==> config.mk <==
export PLATFORM = asap7
export DESIGN_NAME = imem_loader_flat
export DESIGN_NICKNAME = d
export VERILOG_FILES = /design/src/rtl/imem_loader_if.sv /design/src/rtl/imem_loader.sv /design/src/flat_wrapper.sv
export SDC_FILE = /design/constraint.sdc
export NUM_CORES = 1
export LEC_CHECK = 0
export BUFFER_PORTS_ARGS = -buffer_cell BUFx3_ASAP7_75t_R
export CAP_MARGIN = 30
export CELL_PAD_IN_SITES_DETAIL_PLACEMENT = 0
export CELL_PAD_IN_SITES_GLOBAL_PLACEMENT = 2
export CORE_MARGIN = 0.5
export CORE_UTILIZATION = 25
export CORNER = TC
export CTS_BUF_LIST = BUFx8_ASAP7_75t_R
export CTS_CLUSTER_SIZE = 14
export DETAILED_ROUTE_END_ITERATION = 7
export GPL_TIMING_DRIVEN = 0
export PLACE_DENSITY = 0.66
export SLEW_MARGIN = 40
export SYNTH_ARGS = -nofsm -noshare
export SYNTH_HDL_FRONTEND = slang
export SYNTH_SLANG_ARGS = --single-unit
==> constraint.sdc <==
# times in ps, capacitances in fF
create_clock -name clock -period 390 [get_ports clock]
set_clock_uncertainty 5 [all_clocks]
set_input_delay 39 -clock clock [delete_from_list [all_inputs] [get_ports clock]]
set_output_delay 39 -clock clock [all_outputs]
set_load 3 [all_outputs]
==> src/rtl/imem_loader_if.sv <==
// imem_loader_if
// Groups the loader's byte-stream handshake and instruction-memory write bus.
//   in_valid / in_data / in_ready   : big-endian byte stream, valid/ready handshake
//   imem_we / imem_addr / imem_wdata: one-cycle word write into instruction memory
// master : the side that feeds bytes and observes the memory writes (testbench / host)
// slave  : the loader itself
interface imem_loader_if #(
   parameter int ADDR_W = 10
);
   logic              in_valid;
   logic [7:0]        in_data;
   logic              in_ready;
   logic              imem_we;
   logic [ADDR_W-1:0] imem_addr;
   logic [31:0]       imem_wdata;

   modport master (
      output in_valid, in_data,
      input  in_ready, imem_we, imem_addr, imem_wdata
   );

   modport slave (
      input  in_valid, in_data,
      output in_ready, imem_we, imem_addr, imem_wdata
   );
endinterface

==> src/rtl/imem_loader.sv <==
// imem_loader
// Program loader for the CPU instruction memory. Packs a big-endian byte stream
// four bytes at a time into 32-bit words and writes them to consecutive word
// addresses starting at 0, holding the CPU stalled until the image is complete.
//
// Ports:
//   clock     : single clock, all state changes on posedge
//   reset_n   : asynchronous active-low reset
//   start     : one-cycle pulse, accepted only in IDLE, DONE or ERROR
//   len       : number of words to load, sampled with an accepted start
//   bus       : imem_loader_if.slave (byte stream in, instruction-memory write out)
//   cpu_hold  : CPU stall, low only in DONE
//   busy      : load in progress
//   done      : last load completed successfully (level)
//   error     : last load failed (level)
//
// Optional feature: define IMEM_LOAD_CHECKSUM_EN to append one checksum byte to
// every load; the 8-bit sum of all data bytes plus that byte must be zero.
module imem_loader #(
   parameter int ADDR_W = 10
) (
   input  logic            clock,
   input  logic            reset_n,
   input  logic            start,
   input  logic [ADDR_W:0] len,
   imem_loader_if.slave    bus,
   output logic            cpu_hold,
   output logic            busy,
   output logic            done,
   output logic            error
);

   localparam logic [ADDR_W:0] MAX_LEN = {1'b1, {ADDR_W{1'b0}}};

   typedef enum logic [2:0] {
      IDLE,
      LOAD,
      DONE,
`ifdef IMEM_LOAD_CHECKSUM_EN
      ERROR,
      CHECK
`else
      ERROR
`endif
   } state_t;

   state_t            state;
   state_t            next_state;
   logic              start_ok;
   logic              in_ready_c;
   logic              byte_acc;
   logic [1:0]        byte_cnt;
   logic [23:0]       asm_reg;
   logic [ADDR_W:0]   word_idx;
   logic [ADDR_W:0]   len_reg;
   logic              final_pending;
   logic              imem_we_r;
   logic [ADDR_W-1:0] imem_addr_r;
   logic [31:0]       imem_wdata_r;
`ifdef IMEM_LOAD_CHECKSUM_EN
   logic [7:0]        sum;
   logic [7:0]        check_total;

   assign check_total = sum + bus.in_data;
`endif

   assign byte_acc = bus.in_valid & in_ready_c;

   // State register
   always_ff @(posedge clock or negedge reset_n) begin
      if (!reset_n) begin
         state <= IDLE;
      end else begin
         state <= next_state;
      end
   end

   // Next-state and handshake decode. in_ready drops while the final word of
   // the image is being written so no extra byte slips in after it.
   always_comb begin
      next_state = state;
      start_ok   = 1'b0;
      in_ready_c = 1'b0;
      case (state)
         IDLE, DONE, ERROR: begin
            if (start) begin
               start_ok = 1'b1;
               if (len == '0) begin
`ifdef IMEM_LOAD_CHECKSUM_EN
                  next_state = CHECK;
`else
                  next_state = DONE;
`endif
               end else if (len > MAX_LEN) begin
                  next_state = ERROR;
               end else begin
                  next_state = LOAD;
               end
            end
         end
         LOAD: begin
            in_ready_c = ~final_pending;
            if (final_pending) begin
`ifdef IMEM_LOAD_CHECKSUM_EN
               next_state = CHECK;
`else
               next_state = DONE;
`endif
            end
         end
`ifdef IMEM_LOAD_CHECKSUM_EN
         CHECK: begin
            in_ready_c = 1'b1;
            if (bus.in_valid) begin
               next_state = (check_total == 8'h00) ? DONE : ERROR;
            end
         end
`endif
         default: begin
            next_state = IDLE;
         end
      endcase
   end

   // Byte assembly and word write. The first three bytes of a word collect in
   // asm_reg; the fourth goes straight into the write data so the word is
   // presented the cycle after its last byte is accepted.
   always_ff @(posedge clock or negedge reset_n) begin
      if (!reset_n) begin
         byte_cnt      <= '0;
         asm_reg       <= '0;
         word_idx      <= '0;
         len_reg       <= '0;
         final_pending <= 1'b0;
         imem_we_r     <= 1'b0;
         imem_addr_r   <= '0;
         imem_wdata_r  <= '0;
`ifdef IMEM_LOAD_CHECKSUM_EN
         sum           <= '0;
`endif
      end else begin
         imem_we_r     <= 1'b0;
         final_pending <= 1'b0;
         if (start_ok) begin
            byte_cnt <= '0;
            word_idx <= '0;
            len_reg  <= len;
`ifdef IMEM_LOAD_CHECKSUM_EN
            sum      <= '0;
`endif
         end else if (byte_acc && (state == LOAD)) begin
            byte_cnt <= byte_cnt + 2'd1;
`ifdef IMEM_LOAD_CHECKSUM_EN
            sum      <= sum + bus.in_data;
`endif
            if (byte_cnt == 2'd3) begin
               imem_we_r     <= 1'b1;
               imem_addr_r   <= word_idx[ADDR_W-1:0];
               imem_wdata_r  <= {asm_reg, bus.in_data};
               word_idx      <= word_idx + 1'b1;
               final_pending <= ((word_idx + 1'b1) == len_reg);
            end else begin
               asm_reg <= {asm_reg[15:0], bus.in_data};
            end
         end
      end
   end

   assign bus.in_ready   = in_ready_c;
   assign bus.imem_we    = imem_we_r;
   assign bus.imem_addr  = imem_addr_r;
   assign bus.imem_wdata = imem_wdata_r;

`ifdef IMEM_LOAD_CHECKSUM_EN
   assign busy = (state == LOAD) || (state == CHECK);
`else
   assign busy = (state == LOAD);
`endif
   assign cpu_hold = (state != DONE);
   assign done     = (state == DONE);
   assign error    = (state == ERROR);

endmodule

==> src/flat_wrapper.sv <==
// flat-port wrapper written by rule: the top's interface ports become plain ports
module imem_loader_flat 
#(
   parameter int ADDR_W = 10
)
  (clock, reset_n, start, len, cpu_hold, busy, done, error, bus_in_valid, bus_in_data, bus_in_ready, bus_imem_we, bus_imem_addr, bus_imem_wdata);
  imem_loader_if #(.ADDR_W(ADDR_W)) bus_i ();
  input  logic clock;
  input  logic reset_n;
  input  logic start;
  input  logic [ADDR_W:0] len;
  output logic cpu_hold;
  output logic busy;
  output logic done;
  output logic error;
  input wire logic [$bits(bus_i.in_valid)-1:0] bus_in_valid;
  input wire logic [$bits(bus_i.in_data)-1:0] bus_in_data;
  output wire logic [$bits(bus_i.in_ready)-1:0] bus_in_ready;
  output wire logic [$bits(bus_i.imem_we)-1:0] bus_imem_we;
  output wire logic [$bits(bus_i.imem_addr)-1:0] bus_imem_addr;
  output wire logic [$bits(bus_i.imem_wdata)-1:0] bus_imem_wdata;
  assign bus_i.in_valid = bus_in_valid;
  assign bus_i.in_data = bus_in_data;
  assign bus_in_ready = bus_i.in_ready;
  assign bus_imem_we = bus_i.imem_we;
  assign bus_imem_addr = bus_i.imem_addr;
  assign bus_imem_wdata = bus_i.imem_wdata;
  imem_loader #(.ADDR_W(ADDR_W)) u_core (.clock(clock), .reset_n(reset_n), .start(start), .len(len), .bus(bus_i), .cpu_hold(cpu_hold), .busy(busy), .done(done), .error(error));
endmodule
## Word-level counts from Yosys, hierarchy flattened

Index checks and enable logic that the tools add are counted.

- Add/sub/neg operators: 2
- Bitwise logic cells: 4
- Shift-type cells: 0
- Mux-type cells: 19
- Div/mod/pow operators: 0
- Multipliers: 0
- $lt $le $gt $ge: 1
- Equal/unequal tests: 8
- Reductions and logical operators: 10

Operators by type and width:

| kind | count |
|---|---|
| $mux 11 | 3 |
| $add 11x1->11 const B | 1 |
| $eq 11x11->1 | 1 |
| $gt 11x11->1 const B | 1 |
| $logic_not 11->1 | 1 |
| $mux 1 | 9 |
| $mux 3 | 3 |
| $eq 3x2->1 const B | 2 |
| $mux 2 | 3 |
| $pmux 3 s2 | 1 |
| $reduce_and 3->1 | 2 |
| $reduce_and 2->1 | 2 |
| $reduce_bool 2->1 | 2 |
| $eq 3x1->1 const B | 1 |
| $logic_not 3->1 | 1 |
| $ne 3x2->1 const B | 1 |
| $not 1->1 | 3 |
| $reduce_or 3->1 | 1 |
| $add 2x1->2 const B | 1 |
| $eq 2x2->1 const B | 1 |
| $ne 2x1->1 const B | 1 |
| $ne 2x2->1 const B | 1 |
| $and 1x1->1 | 1 |
| $logic_and 1x1->1 | 1 |

- Word-level logic and storage cells: 53
- Output and inout bits: 48
- Memories kept: 0
- Memory bits (writable): 0
- Bits in read-only memories: 0
- Bits in registers: 95
- Bits in latches: 0
- Input port bits: 23

## Depth between registers and ports, before layout

Gate-level depths: netlist (run 1).

- Depth after elaboration: 6
- Mapped depth: 9
- Gate-level depth less buffers: 7

## Least setup slack after synthesis (run 1)

No wires, ideal clock.

- Path type: flip-flop to flip-flop
- Start point: reg u_core.word_idx[3]
- End point: reg u_core.final_pending
- Slack: 75.0 ps
- Arrival time: 290.5 ps
- Clock period less this slack: 315.0 ps
- Data required time: 365.4 ps
- Cell stages (with the launch flop): 8
- Setup time: 19.6 ps
- Buffers on the path: 2
- Path through: DFFASRHQNx1 > OR5x1 > BUFx6f > OR5x1 > BUFx6f > NAND2x1 > AND4x1 > OA211x2

- Cells in the longest elaborated chain, start to end: 5

Ends and longest elaborated chain:

| element | RTL line | text |
|---|---|---|
| from (decl) | imem_loader.sv:54 | `logic [ADDR_W:0] word_idx;` |
| from (signal assigned) | imem_loader.sv:160 | `word_idx <= word_idx + 1'b1;` |
| $add 11x1->11 | imem_loader.sv:161 | `final_pending <= ((word_idx + 1'b1) == len_reg);` |
| $eq 11x11->1 | imem_loader.sv:161 |  |
| $mux 1 | imem_loader.sv:156 | `if (byte_cnt == 2'd3) begin` |
| $mux 1 | imem_loader.sv:151 | `end else if (byte_acc && (state == LOAD)) begin` |
| $mux 1 | imem_loader.sv:144 | `if (start_ok) begin` |
| to (signal assigned) | imem_loader.sv:161 |  |
| to (decl) | imem_loader.sv:56 | `logic final_pending;` |

No other way between the ends.
A chain may end at the register's enable or synchronous reset.

## Worst setup path in the final report (run 1)

- Start point: reg u_core.state[0]
- End point: reg u_core.word_idx[8]

- Cells in the longest elaborated chain, start to end: 6
- Elaborated cells between the ends (all ways): 13
- Classes of those cells: eq/ne: 3; mux: 3; bitwise: 1; reduce/logical: 6

Ends and longest elaborated chain:

| element | RTL line | text |
|---|---|---|
| from (decl) | imem_loader.sv:47 | `state_t state;` |
| from (signal assigned) | imem_loader.sv:74 | `state <= next_state;` |
| $eq 3x1->1 | imem_loader.sv:84, imem_loader.sv:151 |  |
| $mux 1 | imem_loader.sv:84 | `case (state)` |
| $and 1x1->1 | imem_loader.sv:67 | `assign byte_acc = bus.in_valid & in_ready_c;` |
| $logic_and 1x1->1 | imem_loader.sv:151 |  |
| $reduce_bool 2->1 (no line) | n/a |  |
| $reduce_and 2->1 (no line) | n/a |  |

Several ways; a longest one is shown, not always the timed one.

==> results of run 1 <==
==> placed cells by master (no fill, tap or decap), types with 2 or more instances in the layout <==
master / count
AND2x2: 32
AND3x1: 8
AO21x1: 42
AO22x1: 2
AO32x1: 3
AOI21x1: 23
AOI22x1: 2
BUFx2: 43
BUFx3: 70
BUFx6f: 3
BUFx8: 10
CKINVDCx5p33: 2
DFFASRHQNx1: 94
INVx1: 64
INVx3: 2
NAND2x1: 33
NOR2x1: 28
OA211x2: 4
OA21x2: 38
OAI21x1: 2
OR2x2: 3
OR3x1: 5
OR4x1: 5
OR5x1: 2
TIEHIx1: 94
XNOR2x2: 10
XOR2x2: 3
==> repair_timing <==
action	in CTS	in global routing
hold buffers	21	0
endpoints found under the setup margin	0	0
resized for setup	0	0
hold endpoints to repair	40	0
==> critical path, cell delays in order (launching register included) <==
cell         delay [ps]
DFFASRHQNx1          75
INVx1                26
NAND2x1              20
OR3x1                32
BUFx2                35
INVx2                20
BUFx2                36
BUFx3                39
AO21x1               23
OA21x2               20
==> worst max-delay path by stage <==
stage                     slack (ps)  depth (start not counted)                        to          startpoint
after floorplan                   75                          7      u_core.final_pending  u_core.word_idx[3]
after global placement            38                          9        u_core.word_idx[9]     u_core.state[0]
after detailed placement          37                          9        u_core.word_idx[9]     u_core.state[0]
after CTS                         34                          9  u_core.bus.imem_wdata[4]     u_core.state[0]
after global routing              17                          9        u_core.word_idx[6]     u_core.state[0]
final                             37                          9        u_core.word_idx[8]     u_core.state[0]
==> stage by stage <==
| step | util | area [um2] |
|---|---|---|
| 4_1_cts | 0.328 | 84.4 |
| 3_5_place_dp | 0.311 | 80.1 |
| 6_report | 0.328 | 84.4 |
| 2_1_floorplan | - | 69.7 |
| 5_1_grt | 0.328 | 84.4 |
| 3_3_place_gp | 0.308 | 79.3 |
==> synthesized netlist by cell type (3+ instances only) <==
| cell type | number |
|---|---|
| OR2x2 | 3 |
| DFFASRHQNx1 | 94 |
| OA211x2 | 4 |
| BUFx6f | 3 |
| OR4x1 | 5 |
| AOI21x1 | 23 |
| BUFx2 | 22 |
| NOR2x1 | 28 |
| AND3x1 | 8 |
| INVx1 | 64 |
| XNOR2x2 | 10 |
| XOR2x2 | 3 |
| OR3x1 | 5 |
| OA21x2 | 38 |
| AND2x2 | 32 |
| AO32x1 | 3 |
| AO21x1 | 42 |
| NAND2x1 | 33 |
==> cell families after synthesis <==
family          share of synthesized area
buf+inv                            0.0777
simple gates                        0.162
compound gates                      0.185
other cells                      0.000666
flops                               0.543
xor+xnor                           0.0318
==> cell type report <==
class,count,area [um2]
multi-input combinational,250,24.9
clock inverter,6,1.04
fill,1233,173
clock buffer,10,1.75
timing repair buffer,93,8.44
tap,118,3.44
tie,94,4.11
sequential,94,35.6
buffer,27,2.25
inverter,65,2.86
==> per-layer routing <==
layer  vias to the layer above  global-route usage  share of wire
M1                        1690                   -              -
M2                        2549               0.135           0.43
M3                         163               0.114           0.49
M4                          56              0.0165          0.052
M5                           0              0.0198          0.031
M6                           0                   0              0
M7                           -                   0              0
==> power breakdown <==
part / internal [mW] / switching, mW / total (mW)
sequential: 0.299 / 0.0582 / 0.357
combinational: 0.117 / 0.110 / 0.227
clock: 0.0972 / 0.113 / 0.210
==> metrics.md, run 1 <==
| Metric | Value |
|---|---|
| Root Buffer | `BUFx8` |
| Post-synth top flop | `DFFASRHQNx1` |
| Slew @ Worst Pin | `94.8 ps` |
| DP Wirelength | `1.02 mm` |
| Max Transition Viols Final | `0` |
| Power per cell area | `9410 mW/mm2` |
| DR WL M3 | `667 um` |
| Hold WS | `9.78 ps` |
| Largest net degree at the start of global routing | `42` |
| Initial DRC Count | `71` |
| Ys async rst share | `1.00` |
| RSZ-0062 raised after global routing | `false` |
| Area leader, netlist | `DFFASRHQNx1` |
| First drt pass iteration count | `2` |
| Crit path launch type | `flop` |
| Wire length on M2 | `577 um` |
| Leak Pwr | `67.1 nW` |
| Clock period minus worst slack | `353 ps` |
| Fmax | `2830 MHz` |
| CP Max Fanout | `10` |
| Ports | `71` |
| Layout cell share with drive strength beyond 1 | `0.357` |
| Total Power | `0.794 mW` |
| Global-route wire length before repair | `2.20 mm` |
| Sequential fraction of the synthesis area | `0.543` |
| Port Buffers | `70` |
| Fin nets | `657` |
| Clock Path Buffers | `2` |
| Ys Warns | `1` |
| Via count of the routed design | `4458` |
| Netlist cell types | `31` |
| Clk slew on worst S/H paths | `20 ps` |
| Top cells by area, synth | `DFFASRHQNx1 54%, OA21x2 5.9%, AO21x1 5.6%, NAND2x1 4.4%, AND2x2 4.3%` |
| DR WL/cell | `1.79 um` |
| DRT antenna net count | `0` |
| Cells after synthesis | `437` |
| VDD IR max | `2130 uV` |
| Final count of hold timing violations | `0` |
| Non-Filler Instances | `757` |
| Die height | `17.2 um` |
| Arrival @ worst endpoint | `386 ps` |
| H-tree Lvls | `3` |
| Latest clock arrival within the worst-skew pair | `56 ps` |
| Die Wd | `17.2 um` |
| Reg-to-reg endpoint | `u_core.word_idx[8]` |
| Synth top area share | `0.543` |
| Rows | `59` |
| Vias per std cell | `5.89` |
| Initial Utilization | `0.255` |
| Status | `complete, no violations` |
| Cell Area, Synth | `65.7 um2` |
| Relative slew slack | `0.704` |
| P&R area growth vs syn | `28.5%` |
| MaxCap Viol Count | `0` |
| Final setup margin | `37.2 ps` |
| Pre-CTS setup slack | `36.8 ps` |
| Cts bufs inserted | `9` |
| FF-to-FF Start | `u_core.state[0]` |
| Setup TNS Final | `0 ps` |
| Routability congestion estimate | `0.521` |
| Max reg flops | `32` |
| R2r setup slk | `37 ps` |
| Routed M4 length | `70 um` |
| TritonCTS clock tree | `built` |
| Core area | `257 um2` |
| Critical Path RT | `423 ps` |
| Tcrit/Tclk final | `0.905` |
| # setup viols final | `0` |
| Total routed wirelength | `1.36 mm` |
| Syn avg cell area | `0.150 um2` |
| Total grt overflow | `0` |
| Clk sink count | `94` |
| WS Path Type | `flop to flop` |
| DRC | `0` |
| DP Cell Count | `720` |
| HP Class | `input port to asynchronous set/reset pin` |
| Synthesized flop and latch total | `94` |
| Die area | `296 um2` |
| Antenna diode count | `0` |
| Endpoint class of the critical path | `flop` |
| Post-CTS Setup Bufs | `0` |
| GR Util All Layers | `0.0582` |
| Vias in the first global route | `4359` |
| Reg2Reg Depth | `9` |
No activity file was read; power rests on OpenSTA's default activity.
==> run 2: changes to the inputs <==
--- a/config.mk
+++ b/config.mk
@@ -5,6 +5,7 @@
 export SDC_FILE = /design/constraint.sdc
 export NUM_CORES = 1
 export LEC_CHECK = 0
+export ABC_AREA = 1
 export BUFFER_PORTS_ARGS = -buffer_cell BUFx3_ASAP7_75t_R
 export CAP_MARGIN = 30
 export CELL_PAD_IN_SITES_DETAIL_PLACEMENT = 0
==> metrics.md, run 2 <==
| Metric | Value |
|---|---|
| Status | `complete, no violations (unchanged)` |
| Crit-path cells | `NOR2x2 > NAND2x2 > NOR2x2 > NAND2x2 > NOR2x2 > XOR2x2 > OA21x2 > NAND2x2 > NOR3x2 (was INVx1 > NAND2x1 > OR3x1 > BUFx2 > INVx2 > BUFx2 > BUFx3 > AO21x1 > OA21x2)` |
| Clock share of power | `0.270 (was 0.265)` |
| Rows | `60 (was 59)` |
| M4 Resource Use GR | `0.0155 (was 0.0165)` |
| Max Transition Viols Final | `0 (unchanged)` |
| TritonCTS clock tree | `built (unchanged)` |
| Most frequent cells in the layout | `94 x DFFASRHQNx1, 94 x TIEHIx1, 83 x INVx1 (was 94 x DFFASRHQNx1, 94 x TIEHIx1, 70 x BUFx3)` |
| Synth top area share | `0.535 (was 0.543)` |
| DRT antenna net count | `0 (unchanged)` |
| Grt M2 use | `0.133 (was 0.135)` |
| Net Sw Frac | `0.358 (was 0.354)` |
| Routability congestion estimate | `0.529 (was 0.521)` |
| Port Buffers | `69 (was 70)` |
| Final Cell Area | `84.6 um2 (was 84.4 um2)` |
| Die area | `300 um2 (was 296 um2)` |
| Vias in the first global route | `4234 (was 4359)` |
| WS Path Type | `flop to flop (unchanged)` |
| Leak Pwr | `61.9 nW (was 67.1 nW)` |
| Reg2Reg Depth | `9 (unchanged)` |
| M3 GRT Util | `0.109 (was 0.114)` |
| FF-to-FF Start | `u_core.word_idx[2] (was u_core.state[0])` |
| Clock period minus worst slack | `305 ps (was 353 ps)` |
| Die Wd | `17.3 um (was 17.2 um)` |
| Vias per std cell | `5.67 (was 5.89)` |
| Core area | `263 um2 (was 257 um2)` |
| Crit path launch type | `flop (unchanged)` |
| Via count of the routed design | `4318 (was 4458)` |
| RSZ-0062 raised after global routing | `false (unchanged)` |
| Post-synth top cells | `94 x DFFASRHQNx1, 83 x INVx1, 75 x AO21x1, 64 x NOR2x1, 17 x NAND2x1 (was 94 x DFFASRHQNx1, 64 x INVx1, 42 x AO21x1, 38 x OA21x2, 33 x NAND2x1)` |
| Power per cell area | `9230 mW/mm2 (was 9410 mW/mm2)` |
| Sequential fraction of the synthesis area | `0.535 (was 0.543)` |
| Cells after synthesis | `449 (was 437)` |
| H-tree Lvls | `3 (unchanged)` |
| Cell Area, Synth | `66.6 um2 (was 65.7 um2)` |
| P&R area growth vs syn | `27.0% (was 28.5%)` |
| R2r setup slk | `85 ps (was 37 ps)` |
| Antenna diode count | `0 (unchanged)` |
| DRC | `0 (unchanged)` |
| Cts bufs inserted | `9 (unchanged)` |
| Synthesized flop and latch total | `94 (unchanged)` |
| Setup TNS Final | `0 ps (unchanged)` |
| Latest clock arrival within the worst-skew pair | `57 ps (was 56 ps)` |
| Slew @ Worst Pin | `106 ps (was 94.8 ps)` |
| CP Max Fanout | `4 (was 10)` |
| Netlist cell types | `28 (was 31)` |
| Tcrit/Tclk final | `0.783 (was 0.905)` |
| Total grt overflow | `0 (unchanged)` |
| Clk sink count | `94 (unchanged)` |
| Fmax | `3280 MHz (was 2830 MHz)` |
| Net switching power | `0.280 mW (was 0.281 mW)` |
| Fin nets | `660 (was 657)` |
| Initial DRC Count | `53 (was 71)` |
| DP Wirelength | `968 um (was 1.02 mm)` |
| Die height | `17.3 um (was 17.2 um)` |
| Arrival @ worst endpoint | `338 ps (was 386 ps)` |
| DR WL/cell | `1.72 um (was 1.79 um)` |
| Initial Utilization | `0.253 (was 0.255)` |
| MaxCap Viol Count | `0 (unchanged)` |
| Post-synth top flop | `DFFASRHQNx1 (unchanged)` |
| DP Cell Count | `731 (was 720)` |
| Most frequent cell after synthesis | `DFFASRHQNx1 (unchanged)` |
| Relative slew slack | `0.668 (was 0.704)` |
| Total routed wirelength | `1.31 mm (was 1.36 mm)` |
| Clock Path Buffers | `2 (unchanged)` |
| # setup viols final | `0 (unchanged)` |
| Top cells by area, synth | `DFFASRHQNx1 53%, AO21x1 9.8%, NOR2x1 8.4%, INVx1 5.4%, NAND2x1 2.2% (was DFFASRHQNx1 54%, OA21x2 5.9%, AO21x1 5.6%, NAND2x1 4.4%, AND2x2 4.3%)` |
| DP Area | `80.3 um2 (was 80.1 um2)` |
| GR Util All Layers | `0.0560 (was 0.0582)` |
| Largest net degree at the start of global routing | `95 (was 42)` |
| Non-Filler Instances | `762 (was 757)` |
| Worst path max stage delay | `82 ps (was 75 ps)` |
| Ys Warns | `1 (unchanged)` |
| Reg-to-reg endpoint | `u_core.final_pending (was u_core.word_idx[8])` |
| Final count of hold timing violations | `0 (unchanged)` |
| HP Class | `input port to asynchronous set/reset pin (unchanged)` |
| Sequential Power Share | `0.438 (was 0.450)` |
| Clk slew on worst S/H paths | `20 ps (about the same)` |
| Root Buffer | `BUFx8 (unchanged)` |
| Int Power | `0.501 mW (was 0.513 mW)` |
| Layout cell share with drive strength beyond 1 | `0.263 (was 0.357)` |
| Combinational power share | `0.292 (was 0.286)` |
| First drt pass iteration count | `3 (was 2)` |
| CP max-delay cell | `DFFASRHQNx1 (unchanged)` |
| Post-CTS Setup Bufs | `0 (unchanged)` |
| Endpoint class of the critical path | `flop (unchanged)` |
| Max reg flops | `32 (unchanged)` |
| Ys async rst share | `1.00 (unchanged)` |
| GRT Max-Usage Layer | `M2 (unchanged)` |
| Ports | `71 (unchanged)` |
| Global-route wire length before repair | `2.13 mm (was 2.20 mm)` |
| Area leader, netlist | `DFFASRHQNx1 (unchanged)` |
| VDD IR max | `2370 uV (was 2130 uV)` |
| Syn avg cell area | `0.148 um2 (was 0.150 um2)` |
| Critical Path RT | `423 ps (about the same)` |
==> run 2: how the worst max path moves through the flow <==
| stage | start | end | slack, ps | cells after the start |
|---|---|---|---|---|
| final | u_core.word_idx[2] | u_core.final_pending | 85 | 9 |
| after global routing | u_core.state[1] | u_core.bus.imem_addr[2] | 71 | 6 |
| after CTS | u_core.state[1] | u_core.bus.imem_addr[0] | 82 | 6 |
| after detailed placement | u_core.state[1] | u_core.bus.imem_wdata[15] | 86 | 6 |
| after global placement | u_core.word_idx[2] | u_core.final_pending | 87 | 9 |
| after floorplan | u_core.word_idx[2] | u_core.final_pending | 105 | 9 |
==> run 2: metal layers <==
layer  wire (um)  part of all wire  up-vias
M4            60             0.046       51
M7             0                 0        -
M6             0                 0        0
M3           627              0.48      148
M1             -                 -     1677
M5            39             0.030        0
M2           580              0.44     2442
==> run 2: kinds of logic after synthesis <==
logic type      Yosys count  share of synthesized area
simple gates            130                      0.203
compound gates          109                      0.156
buf+inv                 106                     0.0840
flops                    94                      0.535
xor+xnor                  9                     0.0221
other cells               1                   0.000656
==> run 2: power by group through the flow <==
stage,clock network [mW],logic [mW],registers (mW)
after detailed placement,0,0.224,0.350
after CTS,0.215,0.227,0.344
after floorplan,0,0.174,0.343
final,0.211,0.228,0.342
after global routing,0.223,0.242,0.347
after global placement,0,0.223,0.349
==> run 2: repair_timing <==
item	CTS	global route
endpoints found under the hold margin	19	21
hold buffers	11	2
endpoints found under the setup margin	0	0
gates resized for setup	0	0
==> run 2: per-stage QoR <==
stage	setup slack [ps]	hold slack (ps)	utilization	power [mW]
after floorplan	105	12.8	-	0.516
after global placement	87.1	58.3	0.305	0.572
after CTS	82.1	6.50	0.318	0.786
after detailed placement	86.2	58.6	0.305	0.574
after global routing	71.2	5.65	0.321	0.812
final	84.8	8.10	0.321	0.781
==> run 2: critical path: cells and delay by family (launching register included) <==
kind	cells	cell delay [ps]
compound gates	1	27
xor+xnor	1	42
flops	1	82
simple gates	7	128
==> run 2: area by class of cell <==
| type | instances | area, um2 |
|---|---|---|
| plain buffers | 21 | 1.85 |
| clock buffers | 10 | 1.75 |
| clock inverters | 6 | 0.875 |
| fillers | 1260 | 179 |
| inverters | 85 | 3.75 |
| multi-input cells | 248 | 25.4 |
| flip-flops and latches | 94 | 35.6 |
| well taps | 120 | 3.50 |
| tie cells | 94 | 4.11 |
| repair buffers | 84 | 7.77 |
==> run 3: changes to the inputs <==
==> constraint.sdc (replaced) <==
# times in ps, capacitances in fF
create_clock -name clock -period 310 [get_ports clock]
set_clock_uncertainty 5 [all_clocks]
set_input_delay 31 -clock clock [delete_from_list [all_inputs] [get_ports clock]]
set_output_delay 31 -clock clock [all_outputs]
set_load 3 [all_outputs]
==> metrics.md, run 3 (synthesized netlist as in run 2, its figures left out) <==
| Metric | Value |
|---|---|
| DP Area | `80.3 um2 (unchanged)` |
| Largest net degree at the start of global routing | `95 (unchanged)` |
| Tcrit/Tclk final | `0.962 (was 0.783)` |
| Start point of the critical path | `u_core.word_idx[0] (was u_core.word_idx[2])` |
| Layout cell share with drive strength beyond 1 | `0.277 (was 0.263)` |
| Ports | `71 (unchanged)` |
| Slew @ Worst Pin | `81.4 ps (was 106 ps)` |
| GRT Max-Usage Layer | `M2 (unchanged)` |
| CP Max Fanout | `7 (was 4)` |
| DP Wirelength | `968 um (unchanged)` |
| Total routed wirelength | `1.31 mm (about the same)` |
| Clock period minus worst slack | `298 ps (was 305 ps)` |
| Endpoint class of the critical path | `flop (unchanged)` |
| Antenna diode count | `0 (unchanged)` |
| Initial Utilization | `0.253 (unchanged)` |
| Net Sw Frac | `0.358 (about the same)` |
| Die Wd | `17.3 um (unchanged)` |
| Final count of hold timing violations | `0 (unchanged)` |
| Arrival @ worst endpoint | `332 ps (was 338 ps)` |
| Sequential Power Share | `0.435 (was 0.438)` |
| Clock share of power | `0.269 (was 0.270)` |
| Grt M2 use | `0.133 (about the same)` |
| Most frequent cells in the layout | `94 x DFFASRHQNx1, 94 x TIEHIx1, 83 x INVx1 (unchanged)` |
| Routed M4 length | `64 um (was 60 um)` |
| Latest clock arrival within the worst-skew pair | `57 ps (about the same)` |
| Fill cell count | `1258 (was 1260)` |
| Critical path depth | `10 (was 9)` |
| Max reg flops | `32 (unchanged)` |
| Setup TNS Final | `0 ps (unchanged)` |
| Routability congestion estimate | `0.529 (unchanged)` |
| Crit-path cells | `BUFx6f > NOR2x2 > NAND2x2 > NOR2x2 > NAND2x2 > NOR2x2 > XOR2x2 > OA21x2 > NAND2x2 > NOR3x2 (was NOR2x2 > NAND2x2 > NOR2x2 > NAND2x2 > NOR2x2 > XOR2x2 > OA21x2 > NAND2x2 > NOR3x2)` |
| Int Power | `0.634 mW (was 0.501 mW)` |
| Hold WS | `1.48 ps (was 8.10 ps)` |
| Core area | `263 um2 (unchanged)` |
| DR WL M3 | `632 um (was 627 um)` |
| Die area | `300 um2 (unchanged)` |
| Critical Path RT | `344 ps (was 423 ps)` |
| Reg-to-reg endpoint | `u_core.final_pending (unchanged)` |
| Relative slew slack | `0.746 (was 0.668)` |
| Global-route wire length before repair | `2.13 mm (about the same)` |
| CP Buf/Inv Count | `1 (was 0)` |
| Worst Setup EP | `u_core.final_pending (unchanged)` |
| Crit path launch type | `flop (unchanged)` |
| Rows | `60 (unchanged)` |
| Total Power | `0.988 mW (was 0.781 mW)` |
| Die height | `17.3 um (unchanged)` |
| Vias in the first global route | `4264 (was 4234)` |
| Kind of cell adding the most delay to the critical path | `simple AND/OR/NAND/NOR gates (unchanged)` |
| DR WL/cell | `1.69 um (was 1.72 um)` |
| HP Class | `input port to flop (was input port to asynchronous set/reset pin)` |
| Worst path max stage delay | `60 ps (was 82 ps)` |
| Initial DRC Count | `67 (was 53)` |
| Wire length on M2 | `573 um (was 580 um)` |
| WS Path Type | `flop to flop (unchanged)` |
| Clk sink count | `94 (unchanged)` |
| Leak Pwr | `63.1 nW (was 61.9 nW)` |
| Reg2Reg Depth | `10 (was 9)` |
| Clock Path Buffers | `2 (unchanged)` |
| Fin nets | `672 (was 660)` |
| DRT antenna net count | `0 (unchanged)` |
| MaxCap Viol Count | `0 (unchanged)` |
| Fmax | `3350 MHz (was 3280 MHz)` |
| P&R area growth vs syn | `28.4% (was 27.0%)` |
| Vias per std cell | `5.65 (was 5.67)` |
| DRC | `0 (unchanged)` |
| # setup viols final | `0 (unchanged)` |
| First drt pass iteration count | `4 (was 3)` |
| M4 Resource Use GR | `0.0156 (was 0.0155)` |
| TritonCTS clock tree | `built (unchanged)` |
| Total grt overflow | `0 (unchanged)` |
| M3 GRT Util | `0.110 (was 0.109)` |
| Port Buffers | `69 (unchanged)` |
| Combinational power share | `0.296 (was 0.292)` |
| FF-to-FF Start | `u_core.word_idx[0] (was u_core.word_idx[2])` |
| Root Buffer | `BUFx8 (unchanged)` |
| GR Util All Layers | `0.0561 (was 0.0560)` |
| Power per cell area | `11500 mW/mm2 (was 9230 mW/mm2)` |
| Final Cell Area | `85.5 um2 (was 84.6 um2)` |
| Cts bufs inserted | `9 (unchanged)` |
| VDD IR max | `2980 uV (was 2370 uV)` |
| PostCTS Resize Cnt | `0 (unchanged)` |
| R2r setup slk | `12 ps (was 85 ps)` |
| CP max-delay cell | `DFFASRHQNx1 (unchanged)` |
| HP Start | `len[9]` |
| Status | `complete, no violations (unchanged)` |
| Via count of the routed design | `4375 (was 4318)` |
| Net switching power | `0.353 mW (was 0.280 mW)` |
| H-tree Lvls | `3 (unchanged)` |
| Clk slew on worst S/H paths | `20 ps (about the same)` |
| Max Transition Viols Final | `0 (unchanged)` |
run 3: worst min path at each step:
stage	endpoint	slack (ps)	depth (start not counted)
finish	u_core.len_reg[9]	1	3
CTS	u_core.len_reg[9]	0.2	3
detailed placement	u_core.len_reg[4]	51	2
global placement	u_core.len_reg[4]	50	2
floorplan	u_core.asm_reg[0]	5	0
global route	u_core.len_reg[9]	0.05	3
run 3: area by class of cell:
| cell class | count | area, um2 | share of cell area |
|---|---|---|---|
| buffer | 21 | 1.85 | 0.0216 |
| clock inverter | 6 | 0.875 | 0.0102 |
| multi-input combinational | 248 | 25.4 | 0.297 |
| clock buffer | 10 | 1.75 | 0.0205 |
| tie | 94 | 4.11 | 0.0481 |
| timing repair buffer | 96 | 8.70 | 0.102 |
| inverter | 85 | 3.75 | 0.0438 |
| sequential | 94 | 35.6 | 0.417 |
| tap | 120 | 3.50 | 0.0409 |
run 3: repair_timing:
item | CTS | global route
endpoints found under the hold margin | 28 | 21
hold buffers | 19 | 2
setup buffers | 0 | 4
setup endpoints to repair | 0 | 32
run 3: power by group through the flow:
stage | sequential [mW] | clock, mW | combinational [mW]
finish | 0.430 | 0.265 | 0.292
global route | 0.436 | 0.281 | 0.310
CTS | 0.432 | 0.270 | 0.288
detailed placement | 0.440 | 0 | 0.282
global placement | 0.439 | 0 | 0.280
floorplan | 0.431 | 0 | 0.219
run 3: per-layer routing:
layer | share of wire | up-vias
M7 | 0 | -
M6 | 0 | 0
M5 | 0.030 | 0
M4 | 0.049 | 51
M3 | 0.48 | 155
M2 | 0.44 | 2468
M1 | - | 1701
run 3: per-stage QoR:
step,worst slack [ps],instances,utilization
after floorplan,24.6,542,-
after global routing,-0.289,774,0.325
after CTS,2.12,766,0.320
after global placement,7.07,731,0.305
final,11.8,774,0.325
after detailed placement,6.19,731,0.305
run 3: worst reg2reg max path, delay by kind of cell, from the launching register on:
family	cells	stage delay [ps]
buffers and inverters	1	24
AND/OR/NAND/NOR	7	122
AO/OA/AOI/OAI	1	28
XOR/XNOR	1	42
flip-flops	1	60
